[src/rtl/bram_2psync_arbiter_if.sv]
// Requester-side bus of the port-A arbiter: per-requester request/lock/write fields
// in, one-hot grant and read-valid plus the shared read data out.
interface bram_2psync_arbiter_if #(
  parameter int DATA = 8,
  parameter int ADDR = 7,
  parameter int NREQ = 3
);
  logic [NREQ-1:0]      req;
  logic [NREQ-1:0]      lock;
  logic [NREQ-1:0]      we;
  logic [NREQ*ADDR-1:0] addr;
  logic [NREQ*DATA-1:0] wdata;
  logic [NREQ-1:0]      gnt;
  logic [NREQ-1:0]      rvalid;
  logic [DATA-1:0]      rdata;

  modport master (
    output req, lock, we, addr, wdata,
    input  gnt, rvalid, rdata
  );

  modport slave (
    input  req, lock, we, addr, wdata,
    output gnt, rvalid, rdata
  );
endinterface

[src/rtl/bram_2psync_arbiter.sv]
// Round-robin arbiter sharing port A of a bram_2psync among NREQ requesters, with a
// bounded lock (burst) feature and rvalid tagging for the RAM's 1-cycle read latency.
module bram_2psync_arbiter #(
  parameter int DATA     = 8,
  parameter int ADDR     = 7,
  parameter int NREQ     = 3,
  parameter int MAX_LOCK = 4
) (
  input  logic                 clk,
  input  logic                 nreset,
  bram_2psync_arbiter_if.slave bus,
  output logic                 m_we,
  output logic [ADDR-1:0]      m_addr,
  output logic [DATA-1:0]      m_write,
  input  logic [DATA-1:0]      m_read
);

  localparam int IW = $clog2(NREQ);
  localparam int CW = $clog2(MAX_LOCK + 1);
  localparam logic [IW-1:0] LAST = IW'(NREQ - 1);

  logic [IW-1:0]   ptr;
  logic [IW-1:0]   owner;
  logic            owner_vld;
  logic [CW-1:0]   lock_cnt;
  logic [NREQ-1:0] rvalid_q;

  logic            gnt_any;
  logic [IW-1:0]   gnt_idx;
  logic            lock_hold;
  logic [CW-1:0]   cnt_next;

  function automatic logic [IW-1:0] next_idx(input logic [IW-1:0] i);
    return (i == LAST) ? '0 : i + 1'b1;
  endfunction

  always_comb begin : select
    logic [IW-1:0] idx;
    // NOTE: every combinational output gets a default first, so no path infers a latch.
    gnt_any   = 1'b0;
    gnt_idx   = '0;
    idx       = ptr;
    lock_hold = owner_vld && bus.req[owner] && (lock_cnt < CW'(MAX_LOCK));
    if (lock_hold) begin
      gnt_any = 1'b1;
      gnt_idx = owner;
    end else begin
      for (int k = 0; k < NREQ; k++) begin
        if (!gnt_any && bus.req[idx]) begin
          gnt_any = 1'b1;
          gnt_idx = idx;
        end
        idx = next_idx(idx);
      end
    end
    if (!nreset) gnt_any = 1'b0;
  end

  // A grant to the current owner continues the burst; any other grant starts one.
  assign cnt_next = lock_hold ? lock_cnt + 1'b1 : CW'(1);

  assign bus.gnt    = gnt_any ? (NREQ'(1) << gnt_idx) : '0;
  assign bus.rvalid = rvalid_q;
  assign bus.rdata  = m_read;

  // With no grant gnt_idx is 0, so the RAM sees requester 0's fields with m_we low.
  assign m_we    = gnt_any & bus.we[gnt_idx];
  assign m_addr  = bus.addr[gnt_idx*ADDR +: ADDR];
  assign m_write = bus.wdata[gnt_idx*DATA +: DATA];

  always_ff @(posedge clk) begin
    // NOTE: all state uses non-blocking assignments; a later assignment in this block
    // deliberately overrides an earlier one within the same edge.
    if (!nreset) begin
      ptr       <= '0;
      owner     <= '0;
      owner_vld <= 1'b0;
      lock_cnt  <= '0;
      rvalid_q  <= '0;
    end else begin
      rvalid_q <= (gnt_any && !bus.we[gnt_idx]) ? bus.gnt : '0;

      // Owner dropped its request: the burst ends and the pointer moves past it.
      if (owner_vld && !bus.req[owner]) begin
        owner_vld <= 1'b0;
        lock_cnt  <= '0;
        ptr       <= next_idx(owner);
      end

      if (gnt_any) begin
        if (bus.lock[gnt_idx] && (cnt_next < CW'(MAX_LOCK))) begin
          owner_vld <= 1'b1;
          owner     <= gnt_idx;
          lock_cnt  <= cnt_next;
        end else begin
          owner_vld <= 1'b0;
          lock_cnt  <= '0;
          ptr       <= next_idx(gnt_idx);
        end
      end
    end
  end

endmodule

[src/flat_wrapper.sv]
// flat-port wrapper written by rule: the top's interface ports become plain ports
module bram_2psync_arbiter_flat 
#(
  parameter int DATA     = 8,
  parameter int ADDR     = 7,
  parameter int NREQ     = 3,
  parameter int MAX_LOCK = 4
)
  (clk, nreset, m_we, m_addr, m_write, m_read, bus_req, bus_lock, bus_we, bus_addr, bus_wdata, bus_gnt, bus_rvalid, bus_rdata);
  bram_2psync_arbiter_if #(.DATA(DATA), .ADDR(ADDR), .NREQ(NREQ)) bus_i ();
  input  logic clk;
  input  logic nreset;
  output logic m_we;
  output logic [ADDR-1:0] m_addr;
  output logic [DATA-1:0] m_write;
  input  logic [DATA-1:0] m_read;
  input wire logic [$bits(bus_i.req)-1:0] bus_req;
  input wire logic [$bits(bus_i.lock)-1:0] bus_lock;
  input wire logic [$bits(bus_i.we)-1:0] bus_we;
  input wire logic [$bits(bus_i.addr)-1:0] bus_addr;
  input wire logic [$bits(bus_i.wdata)-1:0] bus_wdata;
  output wire logic [$bits(bus_i.gnt)-1:0] bus_gnt;
  output wire logic [$bits(bus_i.rvalid)-1:0] bus_rvalid;
  output wire logic [$bits(bus_i.rdata)-1:0] bus_rdata;
  assign bus_i.req = bus_req;
  assign bus_i.lock = bus_lock;
  assign bus_i.we = bus_we;
  assign bus_i.addr = bus_addr;
  assign bus_i.wdata = bus_wdata;
  assign bus_gnt = bus_i.gnt;
  assign bus_rvalid = bus_i.rvalid;
  assign bus_rdata = bus_i.rdata;
  bram_2psync_arbiter #(.DATA(DATA), .ADDR(ADDR), .NREQ(NREQ), .MAX_LOCK(MAX_LOCK)) u_core (.clk(clk), .nreset(nreset), .bus(bus_i), .m_we(m_we), .m_addr(m_addr), .m_write(m_write), .m_read(m_read));
endmodule
[config.mk]
export PLATFORM = ihp-sg13g2
export DESIGN_NAME = bram_2psync_arbiter_flat
export DESIGN_NICKNAME = d
export VERILOG_FILES = /design/src/rtl/bram_2psync_arbiter_if.sv /design/src/rtl/bram_2psync_arbiter.sv /design/src/flat_wrapper.sv
export SDC_FILE = /design/constraint.sdc
export NUM_CORES = 1
export LEC_CHECK = 0
export CAP_MARGIN = 10
export CELL_PAD_IN_SITES_DETAIL_PLACEMENT = 1
export CELL_PAD_IN_SITES_GLOBAL_PLACEMENT = 2
export CORE_ASPECT_RATIO = 1.4
export CORE_MARGIN = 20
export CORE_UTILIZATION = 35
export CTS_CLUSTER_DIAMETER = 200
export DETAILED_ROUTE_END_ITERATION = 10
export DONT_BUFFER_PORTS = 1
export PLACE_DENSITY_LB_ADDON = 0.1
export SLEW_MARGIN = 10
export SYNTH_ARGS = -nofsm -noshare
export SYNTH_HDL_FRONTEND = slang
export SYNTH_SLANG_ARGS = --single-unit
[constraint.sdc]
create_clock -name clk -period 4.2 [get_ports clk]
set_clock_uncertainty 0.1 [all_clocks]
set_input_delay 0.42 -clock clk [delete_from_list [all_inputs] [get_ports clk]]
set_output_delay 0.42 -clock clk [all_outputs]
set_load 0.02 [all_outputs]
==> run_results.csv, run 1 <==
group,metric,value,unit
floorplan,taps,0,
global_route,grt_pass1_vias,1228,
clocking,hold_buffers,0,
clocking,htree_levels,1,
synthesis,yosysWarnings,1,
worst_setup_path,slowest_delay,0.37,ns
synthesis,ys_types,31,
sta,hold_viol,0,
worst_setup_path,setup.worst_path.end_class,"output pin",
sta,fin_setup_tns,0,ns
finish,diodes,0,
worst_setup_path,crit_slowest_cell,"a221oi_1",
synthesis,synth-main-ff-cell,"dfrbpq_1",
finish,layout.nets,254,
power_and_ir_drop,p_per_area,151,mW/mm^2
power_and_ir_drop,peakVddDrop,0.673,mV
detailed_routing,drc,0,
worst_setup_path,crit_path_max_fanout,8,
sta,timing.fmax,0.421,GHz
floorplan,initial_core_util,36.9,%
sta,min_period,2.38,ns
worst_setup_path,path_class,"reg -> out",
finish,drive_above_1_share,4.79,%
detailed_routing,first_pass_iters,4,
sta,drv_fanout,0,
floorplan,core,0.00563,sq mm
placement,place_congestion,0.614,
synthesis,yosysMostFrequentCell,"inv_1",
sta,relSlewSlack,80.4,%
clocking,post_cts_resize_count,0,
status,status,"finished clean",
floorplan,dieArea,0.0138,sq mm
clocking,clock_sink_count,10,
worst_setup_path,crit_chain,"buf_1, nor2b_2, a22oi_1, and4_1, nor3_2, buf_1, buf_1, a221oi_1",
synthesis,ys_ff_latch,10,
placement,dp_hpwl,5500,um
clocking,cts_tree,"done",
clocking,cts_buffer_depth,2,
synthesis,synthTopCellsByArea,"dfrbpq_1 (24%), a221oi_1 (14%), inv_1 (11%)",
hold_path,hp-class,"in -> reg",
global_route,antenna_found_initial,0,
floorplan,ioPinCount,94,
synthesis,synth_area,0.00208,sq mm
sta,setup_violations,0,
synthesis,netlist.area_leader.share,23.5,%
worst_setup_path,rrSetupSlack,2.29,ns
global_route,grt_max_degree,11,
clocking,cts_buffers,3,
detailed_routing,drt-total-wl,6350,um
clocking,path_clk_slew,0.04,ns
sta,report.final.slew_viol_count,0,
sta,holdWs,0.207,ns
detailed_routing,viasPerCell,6.64,
finish,area_growth,0.697,%
power_and_ir_drop,power.total,0.000316,W
clocking,ctsRootBufferMaster,"buf_4",
clocking,postCtsSetupBuffers,0,
finish,finalCoreUtilization,37.2,%
worst_setup_path,critPathRequiredTime,3.68,ns
job,max_cap_viol_count,0,
synthesis,synth.top_cells.by_count,"inv_1 (42), nor2_1 (24), a221oi_1 (20)",
detailed_routing,drt_iter0_drc,89,
worst_setup_path,path_common_cell,"buf_1",
synthesis,yosysTopAreaCell,"dfrbpq_1",
synthesis,synth-seq-area-share,23.5,%
clocking,clk_latency,0.17,ns
finish,fillers,455,
worst_setup_path,critPathArrivalTime,1.86,ns
power_and_ir_drop,p_leak,203,nW
synthesis,syn_inst,185,
worst_setup_path,crit_path_start_kind,"flop",
detailed_routing,antenna_left,0,
global_route,gr-total-overflow,0,
sta,min_period_over_period,56.6,%
global_route,grt_pass1_wl,9100,um
placement,port_buffers,0,
detailed_routing,vias,1248,
floorplan,die_w,105,um
floorplan,rows,23,
global_route,grtUsageTotal,6.21,%
floorplan,fp.dieH,131,um
synthesis,avgSynthCellArea,11.2,sq um
sta,grt_setup_unrepaired,"false",
sta,worst_pin_slew,0.493,ns
detailed_routing,wl_per_cell,33.8,um
report_power, final:
part           internal [W]  switching [W]
clock             0.0000262      0.0000220
sequential         0.000141     0.00000885
combinational     0.0000383      0.0000791
total              0.000206       0.000110
worst paths after layout:
kind / startpoint / to / cells past startpoint
setup / recovery: u_core.owner[1]$_SDFFE_PN0P_ / m_write[1] / 8
hold / removal: bus_we[0] / u_core.bus.rvalid[0]$_SDFF_PN0_ / 1
setup reg to reg: u_core.owner[0]$_SDFFE_PN0P_ / u_core.owner[1]$_SDFFE_PN0P_ / 6
hold reg to reg: u_core.lock_cnt[1]$_SDFFE_PN0P_ / u_core.lock_cnt[1]$_SDFFE_PN0P_ / 2
flip-flops by register name, indices dropped and copies added (netlist names):
name	count
u_core.bus.rvalid	3
u_core.owner	2
u_core.lock_cnt	2
u_core.owner_vld	1
u_core.ptr	2
critical path: cells and delay by family (launching register included):
kind	cells	cell delay [ns]
buffers and inverters	3	0.50
and+or+nand+nor	3	0.38
AOI/OAI and AO/OA	2	0.60
DFF	1	0.20
final cells by class:
cell class,instances,area (sq um),share of cell area (%)
sequential,10,490,23.4
tie,10,72.6,3.46
timing repair buffer,7,50.8,2.42
clock buffer,3,43.5,2.08
multi-input combinational,116,1210,57.7
inverter,42,229,10.9
placed cells by master, fill, tap and decap left out, types with 2 or more instances in the layout:
| master | count |
|---|---|
| a21oi_1 | 5 |
| a221oi_1 | 20 |
| a22oi_1 | 3 |
| and2_1 | 5 |
| and4_1 | 3 |
| buf_1 | 7 |
| buf_4 | 3 |
| dfrbpq_1 | 10 |
| inv_1 | 42 |
| mux2_1 | 3 |
| nand2_1 | 8 |
| nand2b_1 | 2 |
| nand3_1 | 4 |
| nand3b_1 | 3 |
| nor2_1 | 24 |
| nor2b_1 | 6 |
| nor2b_2 | 2 |
| nor3_1 | 5 |
| o21ai_1 | 12 |
| or2_1 | 2 |
| or3_1 | 2 |
| tiehi | 10 |
cells by family (layout without fill, tap and decap cells):
group	after synthesis	count (layout)	share of synthesized area [%]
buffers and inverters	58	52	18.0
DFF	10	10	23.5
other	1	10	0.349
muxes	4	4	3.57
AOI/OAI and AO/OA	42	42	24.2
and+or+nand+nor	70	70	30.3
stage by stage:
stage	setup slack, ns	cell area, sq um	std cells
5_1_grt	1.73	2100	188
2_1_floorplan	2.22	2150	194
4_1_cts	1.85	2100	188
3_3_place_gp	1.94	2050	185
6_report	1.82	2100	188
3_5_place_dp	1.90	2050	185
routing by layer:
metal / track usage [%] / routed length [um] / vias to the layer above / part of all wire (%)
Metal1: - / - / 617 / -
Metal2: 16.7 / 3440 / 597 / 54
Metal3: 9.04 / 2720 / 34 / 43
Metal4: 0 / 184 / 0 / 2.9
Metal5: 0 / 0 / - / 0
Power figures use the tool's default switching activity.
==> inputs of run 2 (changes only) <==
Settings changed: CORE_UTILIZATION 35 to 32.
Clock period 4.2 ns to 2.4 ns, I/O delays scaled along.
==> run_results.csv, run 2 (same netlist as run 1, synthesis figures left out) <==
group,metric,value,unit
global_route,antenna_found_initial,0,
floorplan,rows,24,
worst_setup_path,crit_path_max_fanout,8,
power_and_ir_drop,p_per_area,263,mW/mm^2
worst_setup_path,critPathArrivalTime,1.80,ns
worst_setup_path,critPathRequiredTime,2.06,ns
worst_setup_path,timing.rr.end,"u_core.lock_cnt[0]$_SDFFE_PN0P_",
status,status,"finished clean",
clocking,ctsRootBufferMaster,"buf_4",
floorplan,dieArea,0.0146,sq mm
detailed_routing,first_pass_iters,4,
global_route,grtUsageTotal,5.73,%
global_route,grt_pass1_vias,1268,
clocking,post_cts_resize_count,0,
finish,drive_above_1_share,4.79,%
finish,fin_cells,188,
floorplan,taps,0,
detailed_routing,drt_iter0_drc,58,
global_route,gr-total-overflow,0,
sta,timing.fmax,0.467,GHz
clocking,cts_tree,"done",
sta,report.final.slew_viol_count,0,
hold_path,hold_start,"bus_we[0]",
global_route,grt_pass1_wl,9100,um
finish,final_common_cell,"inv_1",
worst_setup_path,path_class,"reg -> out",
hold_path,hold_depth,1,
clocking,htree_levels,1,
finish,finalCoreUtilization,34.1,%
floorplan,die_w,108,um
clocking,hold_buffers,0,
sta,fin_setup_tns,0,ns
floorplan,ioPinCount,94,
clocking,path_clk_slew,0.04,ns
sta,min_period,2.14,ns
global_route,grt_max_degree,11,
floorplan,core,0.00614,sq mm
detailed_routing,drt-total-wl,6230,um
sta,worst_pin_slew,0.511,ns
finish,area_growth,0.697,%
power_and_ir_drop,p_leak,235,nW
worst_setup_path,crit_start,"u_core.owner[1]$_SDFFE_PN0P_",
sta,grt_setup_unrepaired,"false",
worst_setup_path,setup.worst_path.end_class,"output pin",
sta,drv_fanout,0,
clocking,cts_buffer_depth,2,
sta,min_period_over_period,89.3,%
sta,setup_violations,0,
sta,holdWs,0.0227,ns
worst_setup_path,r2r_start,"u_core.owner_vld$_SDFFE_PN0P_",
clocking,clk_latency,0.17,ns
detailed_routing,vias,1238,
worst_setup_path,crit_path_start_kind,"flop",
detailed_routing,viasPerCell,6.59,
detailed_routing,wl_per_cell,33.1,um
placement,dp_cells,185,
placement,dp_hpwl,5480,um
clocking,clock_sink_count,10,
power_and_ir_drop,power.total,0.000551,W
worst_setup_path,r2r_cells,6,
power_and_ir_drop,peakVddDrop,1.51,mV
clocking,postCtsSetupBuffers,0,
floorplan,initial_core_util,33.9,%
placement,place_congestion,0.635,
worst_setup_path,rrSetupSlack,0.49,ns
hold_path,hp-class,"in -> reg",
floorplan,fp.dieH,135,um
finish,diodes,0,
finish,layout.nets,254,
sta,hold_viol,0,
placement,port_buffers,0,
detailed_routing,drc,0,
sta,relSlewSlack,79.6,%
detailed_routing,antenna_left,0,
job,max_cap_viol_count,0,
finish,largest_reg_flops,3,
clocking,cts_buffers,3,
finish,final_cell_mix,"inv_1 (42), nor2_1 (24), a221oi_1 (20)",
hold_path,min_to,"u_core.bus.rvalid[0]$_SDFF_PN0_",
[run 2: per-layer routing]
metal   vias up  wire [um]  track usage [%]
Metal3       28       2770             8.45
Metal1      621          -                -
Metal5        -          0                0
Metal4        0        201            0.137
Metal2      589       3260             15.4
[run 2: worst max-delay path, cell delays in order, from the launching register on]
cell and delay, ns:
dfrbpq_1 0.19, buf_1 0.16, nor2b_2 0.07, a22oi_1 0.24, and4_1 0.25, nor3_2 0.05
buf_1 0.15, buf_1 0.17, a221oi_1 0.35
[run 2: how the worst max path moves through the flow]
stage	endpoint	slack, ns	depth (start not counted)
after floorplan	m_addr[3]	0.75	8
after global placement	m_we	0.45	7
after detailed placement	m_we	0.45	7
after CTS	m_we	0.25	7
after global routing	m_write[5]	0.12	8
final	m_write[5]	0.26	8
[run 2: power breakdown]
group / switching, W / internal (W)
clock: 0.0000381 / 0.0000459
combinational: 0.000137 / 0.0000670
sequential: 0.0000159 / 0.000247
[run 2: through the flow]
stage / setup slack [ns] / instance area [sq um]
after global routing: 0.120 / 2100
final: 0.257 / 2100
after CTS: 0.250 / 2100
after floorplan: 0.747 / 2150
after global placement: 0.448 / 2050
after detailed placement: 0.445 / 2050
[run 2: area by class of cell]
type | count | area (sq um)
clock buffers | 3 | 43.5
fillers | 504 | 4040
inverters | 42 | 229
multi-input cells | 116 | 1210
flip-flops and latches | 10 | 490
tie cells | 10 | 72.6
repair buffers | 7 | 50.8
==> inputs of run 3 (changes only) <==
Settings changed: ABC_AREA from default to 1, CORE_UTILIZATION 32 to 31.
==> run_results.csv, run 3 <==
group,metric,value,unit
status,status,"finished clean",
sta,drv_fanout,0,
synthesis,yosysTopAreaCell,"dfrbpq_1",
clocking,htree_levels,1,
placement,port_buffers,0,
global_route,grt_pass1_wl,8450,um
global_route,antenna_found_initial,0,
floorplan,fp.dieH,134,um
clocking,hold_buffers,0,
synthesis,synth.top_cells.by_count,"nor2_1 (52), nand3_1 (23), nand2_1 (18)",
power_and_ir_drop,p_per_area,573,mW/mm^2
worst_setup_path,critPathRequiredTime,2.06,ns
floorplan,rows,24,
synthesis,yosysMostFrequentCell,"nor2_1",
sta,report.final.slew_viol_count,0,
global_route,gr-usage-metal2,14.8,%
worst_setup_path,r2r_cells,14,
sta,setup_violations,0,
synthesis,syn_inst,184,
clocking,postCtsSetupBuffers,0,
sta,holdWs,0.0639,ns
clocking,path_clk_slew,0.04,ns
finish,largest_reg_flops,3,
global_route,busiest_layer,"Metal2",
finish,drive_above_1_share,12.2,%
power_and_ir_drop,p_leak,231,nW
detailed_routing,viasPerCell,5.73,
floorplan,core,0.00601,sq mm
sta,fin_setup_tns,0,ns
power_and_ir_drop,peakVddDrop,4.27,mV
sta,fin_ws,0.292,ns
worst_setup_path,r2r_start,"u_core.ptr[1]$_SDFFE_PN0P_",
clocking,cts_buffers,3,
finish,final_common_cell,"nor2_1",
detailed_routing,drt_iter0_drc,26,
synthesis,ys_ff_latch,10,
sta,relSlewSlack,82.4,%
global_route,metal4_usage,0,%
sta,timing.fmax,0.474,GHz
detailed_routing,drt-total-wl,5680,um
worst_setup_path,critPathArrivalTime,1.77,ns
sta,worst_pin_slew,0.441,ns
clocking,clk_latency,0.17,ns
synthesis,yosys.area_share.simple,57.2,%
hold_path,min_to,"u_core.owner[1]$_SDFFE_PN0P_",
synthesis,synthTopCellsByArea,"dfrbpq_1 (25%), nor2_1 (19%), nand3_1 (11%)",
synthesis,synth_comb_area_leader,"simple AND/OR/NAND/NOR gates",
synthesis,synth-main-ff-cell,"dfrbpq_1",
floorplan,ioPinCount,94,
clocking,cts_buffer_depth,2,
clocking,clock_sink_count,10,
finish,final_cell_mix,"nor2_1 (52), nand3_1 (23), nand2_1 (18)",
power_and_ir_drop,power.total,0.00117,W
synthesis,yosys-mux-area-fraction,0,%
global_route,gr-total-overflow,0,
global_route,grt_pass1_vias,1187,
finish,area_growth,5.05,%
hold_path,hold_depth,2,
hold_path,hp-class,"in -> reg",
sta,grt_setup_unrepaired,"false",
floorplan,taps,0,
worst_setup_path,setup.worst_path.end_class,"output pin",
sta,min_period,2.11,ns
sta,min_period_over_period,87.8,%
clocking,post_cts_resize_count,0,
clocking,ctsRootBufferMaster,"buf_4",
job,max_cap_viol_count,0,
global_route,gr-usage-metal3,8.21,%
detailed_routing,first_pass_iters,4,
finish,finalCoreUtilization,33.9,%
clocking,cts_tree,"done",
global_route,grt_max_degree,9,
worst_setup_path,timing.rr.end,"u_core.lock_cnt[1]$_SDFFE_PN0P_",
synthesis,netlist.area_leader.share,25.3,%
synthesis,yosysWarnings,1,
placement,dp_hpwl,5090,um
detailed_routing,vias,1128,
finish,diodes,0,
detailed_routing,antenna_left,0,
placement,dp_slack,0.451,ns
synthesis,synth-xor-area-share,0.748,%
synthesis,synth-seq-area-share,25.3,%
detailed_routing,drc,0,
worst_setup_path,path_class,"reg -> out",
detailed_routing,wl_per_cell,28.8,um
hold_path,hold_start,"nreset",
floorplan,dieArea,0.0143,sq mm
floorplan,initial_core_util,32.3,%
worst_setup_path,crit_path_start_kind,"flop",
synthesis,avgSynthCellArea,10.5,sq um
worst_setup_path,crit_path_max_fanout,8,
sta,hold_viol,0,
synthesis,synth_area,0.00194,sq mm
finish,layout.nets,263,
synthesis,ys_types,23,
placement,place_congestion,0.590,
synthesis,synth-compound-area-share,4.68,%
floorplan,die_w,107,um
worst_setup_path,rrSetupSlack,0.46,ns
global_route,grtUsageTotal,5.57,%
run 3: critical path: stages (launching register included):
cell	delay [ns]
dfrbpq_1	0.29
inv_2	0.07
nand3_1	0.06
nand3_1	0.14
nor2_2	0.09
nand3_1	0.08
nand2_1	0.08
nand2_2	0.12
inv_1	0.08
nor2_2	0.05
inv_4	0.04
buf_1	0.16
nor2_1	0.07
nor3_1	0.28
run 3: power by group:
group	switching (W)	internal, W	total [W]
clock network	0.0000337	0.0000458	0.0000797
registers	0.0000383	0.000290	0.000328
logic	0.000542	0.000219	0.000760
total	0.000614	0.000555	0.00117
run 3: worst max-delay path by stage:
| stage | from | cells after the start | end | slack (ns) |
|---|---|---|---|---|
| global placement | u_core.ptr[1]$_SDFFE_PN0P_ | 14 | m_we | 0.47 |
| global route | u_core.ptr[1]$_SDFFE_PN0P_ | 14 | m_we | 0.04 |
| floorplan | u_core.ptr[1]$_SDFFE_PN0P_ | 13 | m_addr[3] | 0.79 |
| detailed placement | u_core.ptr[1]$_SDFFE_PN0P_ | 14 | u_core.lock_cnt[1]$_SDFFE_PN0P_ | 0.45 |
| CTS | u_core.ptr[1]$_SDFFE_PN0P_ | 14 | m_we | 0.26 |
| finish | u_core.ptr[1]$_SDFFE_PN0P_ | 13 | m_write[0] | 0.29 |
run 3: cells by family after synthesis:
group / count (synthesis)
flops: 10
xor+xnor: 1
buf+inv: 30
other cells: 1
compound gates: 10
simple gates: 132
run 3: layer usage:
layer	routed length (um)	vias to the layer above
Metal5	0	-
Metal4	120	0
Metal3	2390	16
Metal2	3170	508
Metal1	-	604
run 3: per-stage QoR:
| stage | instance area (sq um) | instances |
|---|---|---|
| CTS | 2040 | 197 |
| global route | 2040 | 197 |
| detailed placement | 1990 | 194 |
| global placement | 1990 | 194 |
| floorplan | 2000 | 193 |
| finish | 2040 | 197 |
run 3: final cells by class:
cell class	count	area (sq um)
fill	488	3970
multi-input combinational	143	1210
sequential	10	490
inverter	18	123
timing repair buffer	13	94.3
tie	10	72.6
clock buffer	3	43.5
